===== src/rtl/game_pkg.sv =====
`default_nettype none
// ============================================================================
//  Module      : game_pkg
//  Description : Shared state codes, default sizing constants and state
//                decode helpers for the brick-breaker game-flow logic.
//  Revision    : 1.0 - initial release
// ============================================================================
package game_pkg;

  typedef enum logic [2:0] {
    IDLE      = 3'd0,
    SERVE     = 3'd1,
    PLAY      = 3'd2,
    LOST_LIFE = 3'd3,
    WIN       = 3'd4,
    GAME_OVER = 3'd5
  } state_t;

  localparam int DEF_NUM_BLOCKS   = 15;
  localparam int DEF_START_LIVES  = 3;
  localparam int DEF_SERVE_FRAMES = 60;
  localparam int DEF_PAUSE_FRAMES = 30;
  localparam int LIVES_W          = 2;

  // Ball is parked on the paddle while waiting to (re)launch.
  function automatic logic state_serves(input state_t s);
    return (s == IDLE) || (s == SERVE) || (s == LOST_LIFE);
  endfunction

  // Paddle and ball motion halted.
  function automatic logic state_freezes(input state_t s);
    return (s == IDLE) || (s == LOST_LIFE) || (s == WIN) || (s == GAME_OVER);
  endfunction

endpackage
`default_nettype wire


===== src/rtl/block_counter.sv =====
`default_nettype none
// ============================================================================
//  Module      : block_counter
//  Description : Combinational population count of the brick alive vector.
//  Revision    : 1.0 - initial release
// ============================================================================
module block_counter
  import game_pkg::*;
#(
  parameter int NUM_BLOCKS = DEF_NUM_BLOCKS,
  parameter int CNT_W      = $clog2(NUM_BLOCKS + 1)
) (
  input  logic [NUM_BLOCKS-1:0] alive,
  output logic [CNT_W-1:0]      count
);

  // Sum the alive flags into a count of bricks still standing.
  always_comb begin
    count = '0;
    for (int i = 0; i < NUM_BLOCKS; i++) begin
      count = count + CNT_W'(alive[i]);
    end
  end

endmodule
`default_nettype wire


===== src/rtl/game_ctrl.sv =====
`default_nettype none
// ============================================================================
//  Module      : game_ctrl
//  Description : Brick-breaker game-flow controller. Sequences serve, play,
//                lost-life pause, win and game-over; tracks lives and score
//                and drives registered serve/freeze/win/lose controls.
//  Revision    : 1.0 - initial release
// ============================================================================
module game_ctrl
  import game_pkg::*;
#(
  parameter int NUM_BLOCKS   = DEF_NUM_BLOCKS,
  parameter int START_LIVES  = DEF_START_LIVES,
  parameter int SERVE_FRAMES = DEF_SERVE_FRAMES,
  parameter int PAUSE_FRAMES = DEF_PAUSE_FRAMES
) (
  input  logic                              clk,
  input  logic                              rst,
  input  logic                              frame_tick,
  input  logic                              start_btn,
  input  logic [NUM_BLOCKS-1:0]             alive,
  input  logic                              ball_lost,
  output logic [2:0]                        state,
  output logic                              serve,
  output logic                              freeze,
  output logic [LIVES_W-1:0]                lives,
  output logic [$clog2(NUM_BLOCKS+1)-1:0]   score,
  output logic                              win,
  output logic                              lose,
  output logic                              blocks_rst
);

  localparam int SCORE_W   = $clog2(NUM_BLOCKS + 1);
  localparam int FRAME_MAX = (SERVE_FRAMES > PAUSE_FRAMES) ? SERVE_FRAMES : PAUSE_FRAMES;
  localparam int FCNT_W    = $clog2(FRAME_MAX + 1);

  localparam logic [FCNT_W-1:0]  SERVE_LAST = FCNT_W'(SERVE_FRAMES - 1);
  localparam logic [FCNT_W-1:0]  PAUSE_LAST = FCNT_W'(PAUSE_FRAMES - 1);
  localparam logic [LIVES_W-1:0] LIVES_INIT = LIVES_W'(START_LIVES);
  localparam logic [SCORE_W-1:0] SCORE_FULL = SCORE_W'(NUM_BLOCKS);

  state_t               r_state;
  state_t               w_state_nxt;
  logic [FCNT_W-1:0]    r_fcnt;
  logic                 r_start_prev;
  logic                 w_start_edge;
  logic                 w_new_game;
  logic [LIVES_W-1:0]   r_lives;
  logic [LIVES_W-1:0]   w_lives_nxt;
  logic [SCORE_W-1:0]   r_score;
  logic [SCORE_W-1:0]   w_score_nxt;
  logic [SCORE_W-1:0]   w_alive_cnt;
  logic                 r_serve;
  logic                 r_freeze;
  logic                 r_win;
  logic                 r_lose;
  logic                 r_blocks_rst;

  block_counter #(
    .NUM_BLOCKS (NUM_BLOCKS),
    .CNT_W      (SCORE_W)
  ) u_block_counter (
    .alive (alive),
    .count (w_alive_cnt)
  );

  // start_prev resets high so a button held through reset never fires.
  assign w_start_edge = start_btn & ~r_start_prev;

  // Next-state, lives and score decisions; defaults hold current values.
  always_comb begin
    w_state_nxt = r_state;
    w_lives_nxt = r_lives;
    w_new_game  = 1'b0;
    w_score_nxt = r_score;

    case (r_state)
      IDLE, WIN, GAME_OVER: begin
        if (w_start_edge) begin
          w_state_nxt = SERVE;
          w_new_game  = 1'b1;
        end
      end
      SERVE: begin
        if (w_start_edge || (frame_tick && (r_fcnt == SERVE_LAST))) begin
          w_state_nxt = PLAY;
        end
      end
      PLAY: begin
        // Clearing the last brick wins even if the ball drops that cycle.
        if (alive == '0) begin
          w_state_nxt = WIN;
        end else if (ball_lost) begin
          if (r_lives <= LIVES_W'(1)) begin
            w_lives_nxt = '0;
            w_state_nxt = GAME_OVER;
          end else begin
            w_lives_nxt = r_lives - LIVES_W'(1);
            w_state_nxt = LOST_LIFE;
          end
        end
      end
      LOST_LIFE: begin
        if (frame_tick && (r_fcnt == PAUSE_LAST)) begin
          w_state_nxt = SERVE;
        end
      end
      default: begin
        w_state_nxt = IDLE;
      end
    endcase

    // Score tracks destroyed bricks while a game is live, freezes at the end.
    case (r_state)
      SERVE, PLAY, LOST_LIFE: w_score_nxt = SCORE_FULL - w_alive_cnt;
      WIN, GAME_OVER:         w_score_nxt = r_score;
      default:                w_score_nxt = '0;
    endcase

    if (w_new_game) begin
      w_lives_nxt = LIVES_INIT;
      w_score_nxt = '0;
    end
  end

  // State, lives, score and decoded Moore outputs registered together.
  always_ff @(posedge clk or negedge rst) begin
    if (!rst) begin
      r_state      <= IDLE;
      r_lives      <= LIVES_INIT;
      r_score      <= '0;
      r_start_prev <= 1'b1;
      r_serve      <= 1'b1;
      r_freeze     <= 1'b1;
      r_win        <= 1'b0;
      r_lose       <= 1'b0;
      r_blocks_rst <= 1'b0;
    end else begin
      r_state      <= w_state_nxt;
      r_lives      <= w_lives_nxt;
      r_score      <= w_score_nxt;
      r_start_prev <= start_btn;
      r_serve      <= state_serves(w_state_nxt);
      r_freeze     <= state_freezes(w_state_nxt);
      r_win        <= (w_state_nxt == WIN);
      r_lose       <= (w_state_nxt == GAME_OVER);
      r_blocks_rst <= w_new_game;
    end
  end

  // Frame counter restarts on every state entry and advances on frame ticks.
  always_ff @(posedge clk or negedge rst) begin
    if (!rst) begin
      r_fcnt <= '0;
    end else if (w_state_nxt != r_state) begin
      r_fcnt <= '0;
    end else if (frame_tick && (r_fcnt != '1)) begin
      r_fcnt <= r_fcnt + FCNT_W'(1);
    end
  end

  assign state      = r_state;
  assign serve      = r_serve;
  assign freeze     = r_freeze;
  assign lives      = r_lives;
  assign score      = r_score;
  assign win        = r_win;
  assign lose       = r_lose;
  assign blocks_rst = r_blocks_rst;

endmodule
`default_nettype wire

===== config.mk =====
export PLATFORM = ihp-sg13g2
export DESIGN_NAME = game_ctrl
export DESIGN_NICKNAME = d
export VERILOG_FILES = /design/src/rtl/game_pkg.sv /design/src/rtl/block_counter.sv /design/src/rtl/game_ctrl.sv
export SDC_FILE = /design/constraint.sdc
export NUM_CORES = 1
export LEC_CHECK = 0
export CELL_PAD_IN_SITES_DETAIL_PLACEMENT = 0
export CELL_PAD_IN_SITES_GLOBAL_PLACEMENT = 1
export CORE_UTILIZATION = 45
export CTS_BUF_LIST = sg13g2_buf_4
export DETAILED_ROUTE_END_ITERATION = 16
export DONT_BUFFER_PORTS = 1
export GPL_ROUTABILITY_DRIVEN = 0
export PLACE_DENSITY_LB_ADDON = 0.05
export RECOVER_POWER = 50
export SLEW_MARGIN = 20
export SYNTH_ARGS = -nofsm -noshare
export SYNTH_HDL_FRONTEND = slang
export SYNTH_SLANG_ARGS = --single-unit

===== constraint.sdc =====
create_clock -name clk -period 2.3 [get_ports clk]
set_input_delay 0.345 -clock clk [delete_from_list [all_inputs] [get_ports clk]]
set_output_delay 0.345 -clock clk [all_outputs]
set_load 0.01 [all_outputs]

==> impl_metrics.tcl, run 1 <==
set metrics [dict create \
    grt-busiest-layer "Metal2" \
    place_inst 207 \
    hold_buffers 0 \
    clock_sinks 21 \
    fillers 363 \
    grt_start_max_net_pins 22 \
    seq_area_frac_synth 0.358 \
    antenna_found_initial 0 \
    fin_area_sq_um 2970 \
    r2r_slack_ps 890 \
    ioPinCount 34 \
    drt_wl_total_um 5370 \
    hp-class "input port to flop" \
    cts_made_buffers 5 \
    status "finished, final reports clean" \
    startpoint_type "input port" \
    drv_fanout 0 \
    period_minus_slack_ps 1910 \
    synth_top_area_frac 0.358 \
    wl_per_cell_um 25.0 \
    via_per_inst 6.83 \
    portBuffers 0 \
    slew-limit-headroom 0.871 \
    ant_nets 0 \
    post-route-drc-count 0 \
    cp.required_ps 2370 \
    grt_pass1_wl_um 8690 \
    skew_ps 8.12 \
    arrival_ps 1980 \
    first_pass_iters 4 \
    core_sq_um 5990 \
    p_comb_frac 0.322 \
    rsz0062_at_grt "false" \
    die_w_um 115 \
    setup_tns_ps 0 \
    antenna_cells 0 \
    cp-end-kind "flop" \
    synth_cells 206 \
    synth_cell_types 27 \
    use_metal4 0 \
    switching_share 0.298 \
    synth_nets 226 \
    path_class "input port to flop" \
    nets 234 \
    crit_path_start "alive[5]" \
    path_clk_slew_ps 50 \
    worstSkewPairLatency_ps 190 \
    cts.path.max_buffers 2 \
    metal3_usage 0.0773 \
    tapCellCount 0 \
    crit_fanout 7 \
    final-hold-violation-count 0 \
    grt.total_usage 0.0585 \
    cap_violations 0 \
    floorplan.rows 20 \
    drv_slew 0 \
    clockRootBuffer "buf_4" \
    finalSetupViolations 0 \
    p_sw_uw 400 \
    die-area_sq_um 13200 \
    post_dp_cell_area_sq_um 2880 \
    period_share 0.830 \
    pwr-share-seq 0.556 \
    post-cts-setup-buffer-count 0 \
    dp_hpwl_um 4370 \
    synth_flop_cell "dfrbpq_1" \
    htreeDepth 2 \
    vias 1469 \
    worstMarginPinSlew_ps 323 \
    syn2layout_area_growth_pct 3.35 \
    timing.rr.end "freeze$_DFF_PN1_" \
    clkPwrFrac 0.122 \
    synth_area_sq_um 2870 \
    p_int_uw 940 \
    crit_end "score[1]$_DFFE_PN0P_" \
    cellPowerDensity_nw_per_um2 452 \
    synth-seq-cells 21 \
    drtIter0Drc 71 \
    whs_ps 200 \
    first_global_vias 1404 \
    dieHeight_um 115 \
    fmax_mhz 524 \
    cts_resized 0 \
    avgSynthCellArea_sq_um 13.9 \
    rr_worst_depth 9 \
    yosysTopAreaCell "dfrbpq_1" \
    instances_no_fill 215 \
    synthTopCellsByArea "dfrbpq_1 36%, xnor2_1 9.1%, a21oi_1 6.6%" \
    r2r_start "r_fcnt[0]$_DFFE_PN0P_" \
    grt_use_metal2 0.168 \
    overflow 0 \
    min_path_cells 1 \
    yosysWarnings 1 \
    vdd_ir_drop_max_v 0.00225 \
    cts_tree "built" \
    start_util 0.479 \
    cellLeakagePower_uw 0.198 \
    drive_gt1_frac 0.0372 \
]
-- flip-flops by register name, indices dropped and copies added (netlist names) --
signal / flops
r_start_prev: 1
score: 4
lives: 2
lose: 1
serve: 1
r_fcnt: 6
freeze: 1
state: 3
blocks_rst: 1
win: 1
-- worst min path at each step --
stage	to	slack, ps	startpoint
6_report	r_start_prev$_DFF_PN1_	200	start_btn
3_5_place_dp	lives[0]$_DFFE_PN1P_	310	lives[1]$_DFFE_PN1P_
5_1_grt	r_start_prev$_DFF_PN1_	200	start_btn
4_1_cts	r_start_prev$_DFF_PN1_	200	start_btn
3_3_place_gp	lives[0]$_DFFE_PN1P_	300	lives[1]$_DFFE_PN1P_
2_1_floorplan	score[0]$_DFFE_PN0P_	290	score[0]$_DFFE_PN0P_
-- layer usage --
metal / vias to the layer above / wire length, um
Metal5: - / 0
Metal4: 0 / 145
Metal3: 33 / 2060
Metal2: 677 / 3170
Metal1: 759 / -
-- kinds of logic after synthesis --
| kind of cell | after synthesis | share of synthesized area |
|---|---|---|
| buffers and inverters | 14 | 0.0265 |
| DFF | 21 | 0.358 |
| and+or+nand+nor | 97 | 0.306 |
| AOI/OAI and AO/OA | 45 | 0.158 |
| xor gates and xnor gates | 26 | 0.131 |
| muxes | 3 | 0.0196 |
-- final cells by class --
type                            instances  area, sq um  share of cell area
Clock inverter                          3         16.3             0.00550
Multi-Input combinational cell        171         1770               0.595
Clock buffer                            5         72.6              0.0245
Inverter                               14         76.2              0.0257
Timing Repair Buffer                    1         7.26             0.00245
Sequential cell                        21         1030               0.347
-- metrics by stage --
| stage | utilization | total power [uW] | setup slack, ps |
|---|---|---|---|
| floorplan | - | 1090 | 420 |
| global placement | 0.481 | 1170 | 270 |
| detailed placement | 0.481 | 1190 | 195 |
| CTS | 0.495 | 1350 | 377 |
| global route | 0.495 | 1420 | 221 |
| finish | 0.495 | 1340 | 390 |
-- cell usage in the layout, fill, tap and decap left out --
cell and count:
and4_1 4, nor2_1 20, nand2_2 1, a21o_2 1, nor4_1 5, and3_1 4, a221oi_1 5, xnor2_1 18
a22oi_1 3, o21ai_1 13, xor2_1 8, a21o_1 2, a21oi_1 21, or2_1 5, nand4_1 6, buf_4 5
nor2b_1 4, nor3_1 6, or4_1 1, or3_1 3, mux2_2 1, dfrbpq_1 21, nand3_1 7, mux2_1 2
buf_1 1, inv_1 17, nand2b_1 4, and2_1 5, nand2_1 22
-- worst max-delay path: stages --
cell and delay, ps:
xnor2_1 80, xnor2_1 260, xnor2_1 350, xnor2_1 230
xor2_1 180, mux2_2 210, a221oi_1 110, xor2_1 140
o21ai_1 70
-- Yosys cell counts, types with 4 or more instances --
cell and count:
nand4_1 6, and3_1 4, nor4_1 5, a21oi_1 21, o21ai_1 13, xor2_1 8, or2_1 5, nand3_1 7
nor2_1 20, xnor2_1 18, and2_1 5, nand2b_1 4, nand2_1 22, dfrbpq_1 21, and4_1 4, nor3_1 6
inv_1 14, a221oi_1 5, nor2b_1 4
-- power groups by stage --
stage	Sequential, uW	Clock [uW]	Combinational (uW)
after global routing	760	178	487
after floorplan	728	0	360
after CTS	750	167	433
final	745	163	432
after detailed placement	754	0	431
after global placement	753	0	418
Power figures use the tool's default switching activity.
==> inputs of run 2 (changes only) <==
==> constraint.sdc (replaced) <==
create_clock -name clk -period 1.68 [get_ports clk]
set_input_delay 0.252 -clock clk [delete_from_list [all_inputs] [get_ports clk]]
set_output_delay 0.252 -clock clk [all_outputs]
set_load 0.01 [all_outputs]
==> run 2 against run 1 <==
Register-to-register slack lost 620 ps; highest routed layer unchanged; largest power group unchanged; global-route usage up 0.37 points; combinational power rose by 61%; hold slack got worse by 96 ps.
==> impl_metrics.tcl, run 2 (synthesis gave the netlist of run 1 again) <==
set metrics [dict create \
    arrival_ps 1730 \
    dp_hpwl_um 4530 \
    min-delay-start "start_btn" \
    period_minus_slack_ps 1650 \
    ant_nets 0 \
    cts.path.max_buffers 2 \
    hp-class "input port to flop" \
    nets 267 \
    fmax_mhz 605 \
    largest-register "r_fcnt" \
    final-hold-violation-count 0 \
    grt_start_max_net_pins 22 \
    startpoint_type "input port" \
    via_per_inst 6.27 \
    holdPathEnd "r_start_prev$_DFF_PN1_" \
    post-route-drc-count 0 \
    whs_ps 105 \
    status "finished, final reports clean" \
    worstMarginPinSlew_ps 286 \
    cap_violations 0 \
    crit_chain "xnor2_1, xnor2_1, xnor2_1, buf_2, nand2_2, a221oi_1, nand4_1, buf_2, xnor2_1, and4_1, or3_1" \
    clock_sinks 21 \
    crit_fanout 6 \
    cp_num_buf_inv 2 \
    cp.required_ps 1760 \
    finalSetupViolations 0 \
    path_delay_family "XOR/XNOR gates" \
    rr_worst_depth 9 \
    tapCellCount 0 \
    r2r_start "r_fcnt[0]$_DFFE_PN0P_" \
    period_share 0.984 \
    ioPinCount 34 \
    drtIter0Drc 59 \
    grt.total_usage 0.0622 \
    worstSkewPairLatency_ps 190 \
    overflow 0 \
    dieHeight_um 115 \
    slowest_delay_ps 240 \
    largest_reg_flops 6 \
    crit_path_top_delay_cell "xnor2_1" \
    htreeDepth 2 \
    syn2layout_area_growth_pct 12.5 \
    cts_tree "built" \
    layout_commonest_cell "buf_1" \
    clockRootBuffer "buf_4" \
    drive_gt1_frac 0.0565 \
    hold_buffers 0 \
    drv_slew 0 \
    antenna_found_initial 0 \
    slew-limit-headroom 0.886 \
    grt_pass1_wl_um 9170 \
    vdd_ir_drop_max_v 0.00523 \
    cellLeakagePower_uw 0.183 \
    r2r_slack_ps 270 \
    wl_per_cell_um 22.8 \
    timing.rr.end "freeze$_DFF_PN1_" \
    final_cell_mix "31 x buf_1, 22 x nand2_1, 21 x dfrbpq_1, 20 x a21oi_1, 19 x nor2_1" \
    start_util 0.479 \
    cp-end-kind "flop" \
    path_class "input port to flop" \
    cellPowerDensity_nw_per_um2 600 \
    core_sq_um 5990 \
    portBuffers 0 \
    floorplan.rows 20 \
    drv_fanout 0 \
    min_path_cells 1 \
    first_global_vias 1588 \
    cts_made_buffers 5 \
    drt_wl_total_um 5660 \
    skew_ps 2.03 \
    totalPowerFinal_uw 1940 \
    die-area_sq_um 13200 \
    cpMostUsedCell "xnor2_1" \
    antenna_cells 0 \
    path_clk_slew_ps 40 \
    die_w_um 115 \
    crit_path_start "alive[5]" \
    first_pass_iters 4 \
    vias 1554 \
]
run 2: cell types whose count changed in the layout (fill, tap and decap cells not counted), sizes merged:
| cell | delta |
|---|---|
| buf | +33 |
run 2: timing repair:
item,4_1_cts,5_1_grt
gates resized for setup,0,1
setup endpoints to repair,0,2
setup buffers,0,6
run 2: worst max-delay path by stage:
stage	endpoint	slack, ps	cells past startpoint
after global routing	score[2]$_DFFE_PN0P_	-40	11
after global placement	score[2]$_DFFE_PN0P_	-50	10
after CTS	score[2]$_DFFE_PN0P_	80	10
after detailed placement	score[2]$_DFFE_PN0P_	-130	10
after floorplan	score[1]$_DFFE_PN0P_	-110	9
final	score[2]$_DFFE_PN0P_	30	11
run 2: power breakdown:
part	internal, uW	total [uW]	switching [uW]
clock	115	233	118
combinational	322	694	372
sequential	912	1010	96.4
run 2: metrics by stage:
| stage | util | std cells | setup slack [ps] | area (sq um) | TNS, ps |
|---|---|---|---|---|---|
| after floorplan | - | 206 | -106 | 2880 | -147 |
| after global placement | 0.516 | 234 | -47.5 | 3090 | -82.4 |
| after detailed placement | 0.516 | 234 | -129 | 3090 | -270 |
| after CTS | 0.531 | 242 | 77.8 | 3180 | 0 |
| after global routing | 0.539 | 248 | -40.0 | 3230 | -73.2 |
| final | 0.539 | 248 | 27.2 | 3230 | 0 |
run 2: final cells by class:
cell class / instances / area (sq um)
clock inverter: 3 / 16.3
multi-input combinational: 171 / 1780
sequential: 21 / 1030
inverter: 14 / 76.2
timing repair buffer: 34 / 252
clock buffer: 5 / 72.6
fill: 350 / 2760
run 2: routing by layer:
layer   vias to the layer above  track usage  wire length, um
Metal1                      827            -                -
Metal2                      701        0.151             2810
Metal3                       26        0.102             2700
Metal4                        0      0.00220              158
Metal5                        -            0                0
